<file path="src/rtl/reorder_ctrl_mb.sv">
// Multi-bank reorder controller: NB frame banks cycle IDLE -> CAP -> DEC -> OUT as a FIFO ring.
// Define REORDER_CTRL_STATS_EN to add saturating drop/exceed/frame counters.
module reorder_ctrl_mb #(
  parameter int unsigned W  = 10,
  parameter int unsigned N  = 544,
  parameter int unsigned NB = 4
) (
  input  logic                     clk_i,
  input  logic                     rst_ni,
  input  logic                     synd_start_i,
  input  logic                     synd_last_i,
  input  logic                     ecc_valid_i,
  input  logic                     exceed_i,
  input  logic                     recorrect_done_i,
  input  logic                     forney_vld_i,
  input  logic [9:0]               forney_pos_i,
  input  logic [W-1:0]             forney_y_i,
  output logic                     forney_s3_rdy_o,
  output logic                     cap_rdy_o,
  output logic [$clog2(NB)-1:0]    cap_sel_o,
  output logic                     apply_en_o,
  output logic [$clog2(NB)-1:0]    apply_sel_o,
  output logic [9:0]               apply_pos_o,
  output logic [W-1:0]             apply_y_o,
  output logic                     out_vld_o,
  output logic [$clog2(NB)-1:0]    out_sel_o,
  output logic                     out_use_rec_o,
  input  logic                     out_done_i,
  output logic                     ovf_o
`ifdef REORDER_CTRL_STATS_EN
  ,
  output logic [15:0]              drop_cnt_o,
  output logic [15:0]              exceed_cnt_o,
  output logic [15:0]              frame_cnt_o
`endif
);

  localparam int unsigned BW = $clog2(NB);

  typedef enum logic [1:0] {
    ST_IDLE = 2'd0,
    ST_CAP  = 2'd1,
    ST_DEC  = 2'd2,
    ST_OUT  = 2'd3
  } bank_st_e;

  bank_st_e        state_q [NB];
  logic [BW-1:0]   cap_ptr_q, app_ptr_q, out_ptr_q;
  logic [NB-1:0]   use_fix_q, use_rec_q;
  logic            dec_seen_q, ovf_q;
  logic            apply_en_q;
  logic [BW-1:0]   apply_sel_q;
  logic [9:0]      apply_pos_q;
  logic [W-1:0]    apply_y_q;

  logic            last_fire, start_ok, app_dec, accept, pos_ok, fix_hit, complete, drain;
  logic [BW-1:0]   start_sel;

  // A same-cycle last advances the capture bank before the start is judged.
  always_comb begin
    last_fire = synd_last_i && (state_q[cap_ptr_q] == ST_CAP);
    start_sel = last_fire ? (cap_ptr_q + BW'(1)) : cap_ptr_q;
    start_ok  = synd_start_i && (state_q[start_sel] == ST_IDLE);
    app_dec   = (state_q[app_ptr_q] == ST_DEC);
    accept    = forney_vld_i && dec_seen_q && app_dec;
    pos_ok    = 32'(forney_pos_i) < N;
    fix_hit   = accept && use_fix_q[app_ptr_q] && pos_ok;
    complete  = recorrect_done_i && app_dec;
    drain     = out_done_i && (state_q[out_ptr_q] == ST_OUT);
  end

  assign forney_s3_rdy_o = dec_seen_q && app_dec;
  assign cap_rdy_o       = (state_q[cap_ptr_q] == ST_IDLE);
  assign cap_sel_o       = cap_ptr_q;
  assign out_vld_o       = (state_q[out_ptr_q] == ST_OUT);
  assign out_sel_o       = out_ptr_q;
  assign out_use_rec_o   = use_rec_q[out_ptr_q];
  assign apply_en_o      = apply_en_q;
  assign apply_sel_o     = apply_sel_q;
  assign apply_pos_o     = apply_pos_q;
  assign apply_y_o       = apply_y_q;
  assign ovf_o           = ovf_q;

  // Bank ring; each phase touches a distinct bank, so the writes never collide.
  always_ff @(posedge clk_i or negedge rst_ni) begin
    if (!rst_ni) begin
      for (int i = 0; i < int'(NB); i++) state_q[i] <= ST_IDLE;
      cap_ptr_q   <= '0;
      app_ptr_q   <= '0;
      out_ptr_q   <= '0;
      use_fix_q   <= '0;
      use_rec_q   <= '0;
      dec_seen_q  <= 1'b0;
      ovf_q       <= 1'b0;
      apply_en_q  <= 1'b0;
      apply_sel_q <= '0;
      apply_pos_q <= '0;
      apply_y_q   <= '0;
    end else begin
      if (last_fire) begin
        state_q[cap_ptr_q] <= ST_DEC;
        cap_ptr_q          <= cap_ptr_q + BW'(1);
      end
      if (start_ok) begin
        state_q[start_sel] <= ST_CAP;
      end else if (synd_start_i) begin
        ovf_q <= 1'b1;
      end
      if (ecc_valid_i && app_dec) begin
        use_fix_q[app_ptr_q] <= ~exceed_i;
        dec_seen_q           <= 1'b1;
      end
      apply_en_q <= fix_hit;
      if (accept) begin
        apply_sel_q <= app_ptr_q;
        apply_pos_q <= forney_pos_i;
        apply_y_q   <= forney_y_i;
      end
      // Completion wins over a same-cycle decision; the decision state is sampled pre-cycle.
      if (complete) begin
        state_q[app_ptr_q]   <= ST_OUT;
        use_rec_q[app_ptr_q] <= dec_seen_q & use_fix_q[app_ptr_q];
        dec_seen_q           <= 1'b0;
        app_ptr_q            <= app_ptr_q + BW'(1);
      end
      if (drain) begin
        state_q[out_ptr_q] <= ST_IDLE;
        out_ptr_q          <= out_ptr_q + BW'(1);
      end
    end
  end

`ifdef REORDER_CTRL_STATS_EN
  logic [15:0] drop_cnt_q, exceed_cnt_q, frame_cnt_q;
  logic        rec_new;

  assign rec_new      = dec_seen_q & use_fix_q[app_ptr_q];
  assign drop_cnt_o   = drop_cnt_q;
  assign exceed_cnt_o = exceed_cnt_q;
  assign frame_cnt_o  = frame_cnt_q;

  // Saturating statistics.
  always_ff @(posedge clk_i or negedge rst_ni) begin
    if (!rst_ni) begin
      drop_cnt_q   <= '0;
      exceed_cnt_q <= '0;
      frame_cnt_q  <= '0;
    end else begin
      if (accept && !fix_hit && (drop_cnt_q != 16'hFFFF)) drop_cnt_q <= drop_cnt_q + 16'd1;
      if (complete && !rec_new && (exceed_cnt_q != 16'hFFFF)) exceed_cnt_q <= exceed_cnt_q + 16'd1;
      if (complete && (frame_cnt_q != 16'hFFFF)) frame_cnt_q <= frame_cnt_q + 16'd1;
    end
  end
`else
  // Statistics counters are not built in this configuration.
`endif

endmodule
</file>
<file path="config.mk">
export PLATFORM = ihp-sg13g2
export DESIGN_NAME = reorder_ctrl_mb
export DESIGN_NICKNAME = d
export VERILOG_FILES = /design/src/rtl/reorder_ctrl_mb.sv
export SDC_FILE = /design/constraint.sdc
export NUM_CORES = 1
export LEC_CHECK = 0
export BUFFER_PORTS_ARGS = -buffer_cell sg13g2_buf_2
export CAP_MARGIN = 20
export CORE_MARGIN = 24
export CORE_UTILIZATION = 49
export CTS_CLUSTER_DIAMETER = 60
export DETAILED_ROUTE_END_ITERATION = 7
export GPL_TIMING_DRIVEN = 0
export PLACE_DENSITY_LB_ADDON = 0.1
export REMOVE_ABC_BUFFERS = 1
export SYNTH_ARGS = -nofsm -noshare
export SYNTH_HDL_FRONTEND = slang
export SYNTH_SLANG_ARGS = --single-unit
</file>
<file path="constraint.sdc">
create_clock -name clk_i -period 2.1 [get_ports clk_i]
set_clock_uncertainty 0.05 [all_clocks]
set_input_delay 0.42 -clock clk_i [delete_from_list [all_inputs] [get_ports clk_i]]
set_output_delay 0.42 -clock clk_i [all_outputs]
set_load 0.01 [all_outputs]
</file>
==> flow_summary.toml, run 1 <==
[clock_tree]
cts_setup_buffers = 0
cts.htree.levels = 3
cts_hold_buf = 0
post_cts_resized = 0
root_buffer = "buf_4"
clock_latency_ns = 0.23
cts_buffers = 9
clock_sinks = 47
cts_tree = "built"
clk_pin_slew_worst_paths_ns = 0.05
clk_path_buf_depth = 2

[floorplanning]
die_height_um = 141
rows = 23
coreArea_um2 = 8010
taps = 0
die_x_um = 141
dieArea_um2 = 19800
initial_utilization = 0.525
ioPinCount = 61

[sta]
tightestPinTransition_ns = 0.325
fin_setup_tns_ns = 0
drv_fanout = 0
fin_crit_ns = 1.79
setup_violations = 0
rsz0062_at_grt = "false"
timing.hold.ws_ns = 0.238
maxSlewViolCount = 0
hold_violations = 0
relSlewSlack = 0.870
fmax_mhz = 559
period_share = 0.852

[worst_setup_path]
crit_path_top_delay_cell = "buf_1"
crit_buf_inv = 3
startpoint_type = "flop"
crit_top_cell = "buf_1"
path_class = "flop to flop"
end_kind = "flop"
worstPathCellList = "buf_1 > nand2b_2 > o21ai_1 > mux2_2 > and2_2 > nand2_2 > buf_1 > buf_1 > mux2_2"
path_max_fanout = 8
cp.arrival_ns = 1.85
max_stage_delay_ns = 0.26
cp_top_family = "buffers and inverters"
worstPathRequired_ns = 2.16

[synth]
synth_comb_area_leader = "multiplexers"
synthXorXnorAreaFrac = 0.0104
synth_area_leaders = "dfrbpq_1 (55%), mux2_1 (13%), nor2_1 (3.3%), o21ai_1 (3.2%), mux4_1 (2.7%)"
synth_cells = 209
synthTopCellsByCount = "dfrbpq_1 (47), mux2_1 (30), nor2_1 (19), o21ai_1 (15), nand2_1 (13)"
synth_compound_area_frac = 0.0643
yosys.area.top_type_share = 0.548
yosys_warnings = 1
synth_seq_cells = 47
avgSynthCellArea_um2 = 20.1
ys_seq_area_frac = 0.548
synth_mux_area_frac = 0.176
yosys.area_share.simple = 0.157
synth_flop_cell = "dfrbpq_1"
synth_cell_types = 33
yosys.area.top_type = "dfrbpq_1"
synth_most_common_cell = "dfrbpq_1"
synthesis.area_um2 = 4200

[power]
p_leak_nw = 220
p_per_area_nw_per_um2 = 717
peakVddDrop_mv = 5.75
power.total_mw = 3.50

[routing]
via_per_inst = 5.93
wl_per_cell_um = 27.0
firstDrtPassIters = 4
drc = 0
num_vias = 1721
ant_nets = 0
routed_wl_mm = 7.84
drt_iter0_drc = 89

[final_layout]
drive_gt1_frac = 0.266
nets = 320
diodes = 0
fillCellCount = 424
syn2layout_area_growth_pct = 16.3
final_util = 0.610
fin_area_um2 = 4890

[global_routing]
grt_pass1_wl_mm = 12.1
globalRouteOverflowTotal = 0
antenna_found_initial = 0
grt_util_all_layers = 0.0555
first_global_vias = 1848
grt_max_degree = 9

[placement]
dp_hpwl_mm = 6.29
place.gp.congestion = 0.558
port-buffer-count = 60
dpl_cell_area_um2 = 4750

[job]
cap_violations = 0

[worst_hold_path]
hp-class = "flop to flop"

[run_status]
outcome = "complete, no violations"
## final cells by class
type,instances,area [um^2],area share
sequential,47,2300,0.471
timing repair buffer,78,675,0.138
inverter,12,65.3,0.0134
clock inverter,1,5.44,0.00111
multi-input combinational,143,1710,0.350
clock buffer,9,131,0.0267
## worst register-to-register path, delay by kind of cell (launching register included)
family | cells | stage delay [ns]
flops | 1 | 0.19
mux | 2 | 0.41
simple gates | 3 | 0.30
buf+inv | 3 | 0.62
compound gates | 1 | 0.12
## layout by cell type, fill, tap and decap left out
master    count
mux4_1        3
and2_1        4
and2_2        1
buf_2        60
nor2b_1       2
and4_1        1
nor2_1       19
nand3_1       9
a22oi_1       2
buf_4         9
o21ai_1      15
nand2_1      13
nand2b_2      1
xor2_1        1
nand3b_1      2
or2_1         1
xnor2_1       2
or3_1         1
nor4_1        2
nand2_2       1
nand2b_1      2
inv_1        13
nor3_2        1
and3_1        1
mux2_1       30
buf_1        18
nor3_1       10
nand4_1       3
a21oi_1      11
mux2_2        4
dfrbpq_1     47
a21o_1        1
## path summary, 6_finish.rpt
check | startpoint | to | slack [ns] | cells past startpoint
setup reg to reg | app_ptr_q[1]$_DFFE_PN0P_ | apply_y_o[0]$_DFFE_PN0P_ | 0.31 | 9
setup / recovery | app_ptr_q[1]$_DFFE_PN0P_ | apply_y_o[0]$_DFFE_PN0P_ | 0.31 | 9
hold reg to reg | use_fix_q[2]$_DFFE_PN0P_ | use_fix_q[2]$_DFFE_PN0P_ | 0.24 | 2
min in group asynchronous | rst_ni | use_rec_q[3]$_DFFE_PN0P_ | 0.32 | 1
hold / removal | use_fix_q[2]$_DFFE_PN0P_ | use_fix_q[2]$_DFFE_PN0P_ | 0.24 | 2
max in group asynchronous | rst_ni | state_q[0]$_DFF_PN0_ | 1.12 | 3
## logic make-up after synthesis
family / count (synthesis)
and+or+nand+nor: 74
DFF: 47
muxes: 37
AOI/OAI and AO/OA: 29
buffers and inverters: 19
xor gates and xnor gates: 3
## report_power, final
part	switching [mW]	total (mW)	internal (mW)
clock network	0.190	0.349	0.159
logic	0.570	1.19	0.625
registers	0.185	1.96	1.77
## sequential cells by signal (all words and copies together) (netlist names)
name         flops
apply_en_o       1
cap_sel_o        2
state_q          8
apply_sel_o      2
ovf_o            1
apply_y_o       10
out_sel_o        2
use_fix_q        4
apply_pos_o     10
dec_seen_q       1
app_ptr_q        2
use_rec_q        4
## stage by stage
stage,std cells,setup slack [ns]
floorplan,202,0.614
global placement,262,0.364
detailed placement,280,0.307
CTS,290,0.298
global route,290,0.150
finish,290,0.311
## routing by layer
layer,part of all wire,wire length [um],track usage,vias up
Metal5,0,0,0,-
Metal4,0.0043,34,0,0
Metal3,0.48,3740,0.0914,8
Metal2,0.52,4070,0.136,779
Metal1,-,-,-,934
(Power assumes the default switching activity.)
==> run 2: changes to the inputs <==
- REMOVE_ABC_BUFFERS: 1 -> default
==> flow_summary.toml, run 2 (synthesis results as in run 1) <==
[run_status]
outcome = "complete, no violations"

[floorplanning]
dieArea_um2 = 19800
coreArea_um2 = 8010
die_x_um = 141
ioPinCount = 61
initial_utilization = 0.525
rows = 23
taps = 0
die_height_um = 141

[sta]
fin_setup_tns_ns = 0
setup_violations = 0
maxSlewViolCount = 0
rsz0062_at_grt = "false"
fmax_mhz = 563
fin_crit_ns = 1.78
drv_fanout = 0
hold_violations = 0
tightestPinTransition_ns = 0.284
relSlewSlack = 0.887
setup_slack_ns = 0.325
period_share = 0.845

[clock_tree]
clk_path_buf_depth = 2
cts.htree.levels = 3
clock_sinks = 47
clock_latency_ns = 0.23
cts_hold_buf = 0
cts_buffers = 9
cts_setup_buffers = 0
post_cts_resized = 0
cts_tree = "built"
root_buffer = "buf_4"
clk_pin_slew_worst_paths_ns = 0.05

[worst_setup_path]
startpoint_type = "flop"
cp_top_family = "buffers and inverters"
path_class = "flop to output port"
worstPathCellList = "buf_8 > buf_1 > nand3b_1 > o21ai_1 > mux2_2 > and2_2 > buf_2"
cp.arrival_ns = 1.31
worstPathRequired_ns = 1.63
end_kind = "output port"
crit_path_top_delay_cell = "dfrbpq_1"
crit_buf_inv = 3
path_max_fanout = 8
max_stage_delay_ns = 0.20

[power]
power_frac_seq = 0.551
peakVddDrop_mv = 6.07
power.total_mw = 3.58
power_switching_uw = 962
swShare = 0.269
p_per_area_nw_per_um2 = 716
combPwrFrac = 0.352
p_leak_nw = 220
intPower_mw = 2.61
clockPowerShare = 0.097

[job]
cap_violations = 0

[final_layout]
final_util = 0.623
final_cell_mix = "buf_2 (61), dfrbpq_1 (47), mux2_1 (30)"
syn2layout_area_growth_pct = 18.8
fillCellCount = 409
diodes = 0
finalNonFillerCells = 294
layout_commonest_cell = "buf_2"
drive_gt1_frac = 0.282
nets = 324

[global_routing]
grt_util_all_layers = 0.0568
grt_max_degree = 9
grt_pass1_wl_mm = 12.3
first_global_vias = 1897
antenna_found_initial = 0
globalRouteOverflowTotal = 0

[placement]
dp_hpwl_mm = 6.46
port-buffer-count = 60
placed_cells = 284
pre_cts_ws_ns = 0.345
place.gp.congestion = 0.544

[routing]
firstDrtPassIters = 4
drc = 0
ant_nets = 0
wl_per_cell_um = 27.4
routed_wl_mm = 8.05
via_per_inst = 6.10
num_vias = 1793
drt_iter0_drc = 127

[worst_hold_path]
hp-class = "flop to flop"

[synth]
synthesis.nets = 238
-- run 2: path summary, 6_finish.rpt --
check                                         start                          to  slack (ns)  depth (start not counted)
max                            state_q[3]$_DFF_PN0_             forney_s3_rdy_o        0.32                          7
min                        use_fix_q[3]$_DFFE_PN0P_    use_fix_q[3]$_DFFE_PN0P_        0.24                          2
max reg2reg                    state_q[3]$_DFF_PN0_  apply_pos_o[3]$_DFFE_PN0P_        0.33                         10
min reg2reg                use_fix_q[3]$_DFFE_PN0P_    use_fix_q[3]$_DFFE_PN0P_        0.24                          2
max in group asynchronous                    rst_ni      dec_seen_q$_DFFE_PN0P_        1.22                          3
min in group asynchronous                    rst_ni        state_q[2]$_DFF_PN0_        0.58                          2
-- run 2: area by class of cell --
| class | instances | area [um^2] | share of cell area |
|---|---|---|---|
| Sequential cell | 47 | 2300 | 0.461 |
| Multi-Input combinational cell | 143 | 1710 | 0.343 |
| Timing Repair Buffer | 75 | 653 | 0.131 |
| Clock buffer | 9 | 131 | 0.0262 |
| Buffer | 7 | 125 | 0.0251 |
| Inverter | 12 | 65.3 | 0.0131 |
| Clock inverter | 1 | 5.44 | 0.00109 |
-- run 2: per-stage QoR --
stage	hold WS [ns]	instance area, um^2
after detailed placement	0.228	4860
after global routing	0.255	4990
after CTS	0.241	4990
after global placement	0.224	4750
final	0.238	4990
after floorplan	0.212	4200
-- run 2: power by group through the flow --
stage	clock network (mW)	registers, mW	logic (mW)
after CTS	0.357	1.97	1.28
after floorplan	0	1.99	0.787
after global placement	0	1.98	1.24
after global routing	0.388	2.01	1.39
final	0.346	1.97	1.26
after detailed placement	0	1.99	1.27
-- run 2: layer usage --
layer	share of wire	wire, um	up-vias	global-route usage
Metal5	0.0024	19	-	0
Metal4	0.017	140	2	0
Metal3	0.47	3810	20	0.0963
Metal2	0.51	4080	821	0.135
Metal1	-	-	950	-
-- run 2: tightest hold or removal path: stages, from the launching register on --
cell	delay (ns)
dfrbpq_1	0.18
nand2_1	0.04
o21ai_1	0.04
==> run 3: changes to the inputs <==
- clock period: 2.1 -> 1.6 ns (I/O delays scaled with it)
==> flow_summary.toml, run 3 (synthesis results as in run 1) <==
[run_status]
outcome = "complete, no violations"

[global_routing]
grt_pass1_wl_mm = 12.3
globalRouteOverflowTotal = 0
first_global_vias = 1899
grt_max_degree = 9
grt_util_all_layers = 0.0568
antenna_found_initial = 0

[clock_tree]
root_buffer = "buf_4"
cts_tree = "built"
clock_latency_ns = 0.23
cts_hold_buf = 0
clk_pin_slew_worst_paths_ns = 0.04
clock_sinks = 47
cts.htree.levels = 3
clk_path_buf_depth = 2
cts_buffers = 9

[worst_setup_path]
crit_buf_inv = 3
end_kind = "output port"
cp.arrival_ns = 1.15
path_class = "flop to output port"
max_stage_delay_ns = 0.20
crit_top_cell = "buf_4"
path_max_fanout = 8
worstPathCellList = "buf_4 > buf_4 > nand3b_1 > o21ai_1 > mux2_2 > and2_2 > buf_8"
worstPathRequired_ns = 1.23
startpoint_type = "flop"
crit_path_top_delay_cell = "dfrbpq_2"
cp_top_family = "buffers and inverters"

[routing]
drc = 0
routed_wl_mm = 8.11
via_per_inst = 6.08
ant_nets = 0
wl_per_cell_um = 27.1
top_layer_used = "Metal4"
firstDrtPassIters = 4
wl_metal2_mm = 4.13
drt_iter0_drc = 129
route.metal4.wl_um = 131
num_vias = 1817
wl_metal3_mm = 3.85

[power]
p_leak_nw = 216
power.total_mw = 4.79
p_per_area_nw_per_um2 = 942
peakVddDrop_mv = 7.96

[sta]
fin_crit_ns = 1.52
setup_violations = 0
relSlewSlack = 0.904
fin_setup_tns_ns = 0
drv_fanout = 0
setup_slack_ns = 0.0798
hold_violations = 0
tightestPinTransition_ns = 0.240
period_share = 0.950
timing.hold.ws_ns = 0.198
maxSlewViolCount = 0
rsz0062_at_grt = "false"
fmax_mhz = 658

[floorplanning]
coreArea_um2 = 8010
initial_utilization = 0.525
dieArea_um2 = 19800
rows = 23
taps = 0
die_x_um = 141
die_height_um = 141
ioPinCount = 61

[job]
cap_violations = 0

[placement]
port-buffer-count = 60
place.gp.congestion = 0.544
pre_cts_ws_ns = -0.155
dp_hpwl_mm = 6.46
dpl_cell_area_um2 = 4860

[final_layout]
final_cell_mix = "buf_2 (64), dfrbpq_1 (44), mux2_1 (30)"
drive_gt1_frac = 0.308
layout_commonest_cell = "buf_2"
syn2layout_area_growth_pct = 20.8
fin_area_um2 = 5080
diodes = 0
nets = 329
fillCellCount = 407

[worst_hold_path]
hp-class = "input pin to flop"

[synth]
synthesis.nets = 238
-- run 3: cell types whose count changed in the layout (fill, tap and decap cells not counted) --
cell and change:
dfrbpq_1 -3, buf_1 -1, buf_4 +1, buf_2 +3
buf_8 +2, dfrbpq_2 +3
-- run 3: layout make-up --
cell class	instances	area [um^2]	area share
Sequential cell	47	2310	0.454
Multi-Input combinational cell	143	1710	0.337
Timing Repair Buffer	80	735	0.145
Clock buffer	9	131	0.0257
Buffer	7	125	0.0246
Inverter	12	65.3	0.0129
Clock inverter	1	5.44	0.00107
-- run 3: worst paths after layout --
check                                               from                          to  slack [ns]  cells past startpoint
min in group asynchronous                         rst_ni        state_q[3]$_DFF_PN0_        0.48                      2
worst min-delay path                            exceed_i    use_fix_q[3]$_DFFE_PN0P_        0.20                      2
worst max register to register  app_ptr_q[1]$_DFFE_PN0P_  apply_pos_o[0]$_DFFE_PN0P_        0.10                     10
worst min register to register  use_fix_q[3]$_DFFE_PN0P_    use_fix_q[3]$_DFFE_PN0P_        0.24                      2
max in group asynchronous                         rst_ni      dec_seen_q$_DFFE_PN0P_        0.83                      3
worst max-delay path            app_ptr_q[1]$_DFFE_PN0P_             forney_s3_rdy_o        0.08                      7
-- run 3: per-stage QoR --
| stage | utilization | cells |
|---|---|---|
| after floorplan | - | 209 |
| after global placement | 0.593 | 269 |
| after detailed placement | 0.606 | 284 |
| after CTS | 0.628 | 298 |
| after global routing | 0.634 | 299 |
| final | 0.634 | 299 |
-- run 3: repair_timing --
item | in CTS | in global routing
setup buffers | 4 | 1
gates resized for setup | 5 | 8
pin swaps | 2 | 1
cloned | 0 | 0
endpoints found under the setup margin | 20 | 15
-- run 3: per-layer routing --
layer / vias to the layer above / GRT usage
Metal3: 22 / 0.0961
Metal4: 0 / 0
Metal2: 833 / 0.135
Metal5: - / 0
Metal1: 962 / -
-- run 3: worst register-to-register path, delay by kind of cell, from the launching register on --
family,cells,stage delay [ns]
and+or+nand+nor,3,0.31
AOI/OAI and AO/OA,1,0.07
muxes,2,0.31
buffers and inverters,4,0.43
DFF,1,0.20
-- run 3: power breakdown --
group | switching (mW) | total, mW | internal [mW]
Combinational | 0.783 | 1.74 | 0.959
Clock | 0.246 | 0.454 | 0.209
Sequential | 0.254 | 2.59 | 2.34
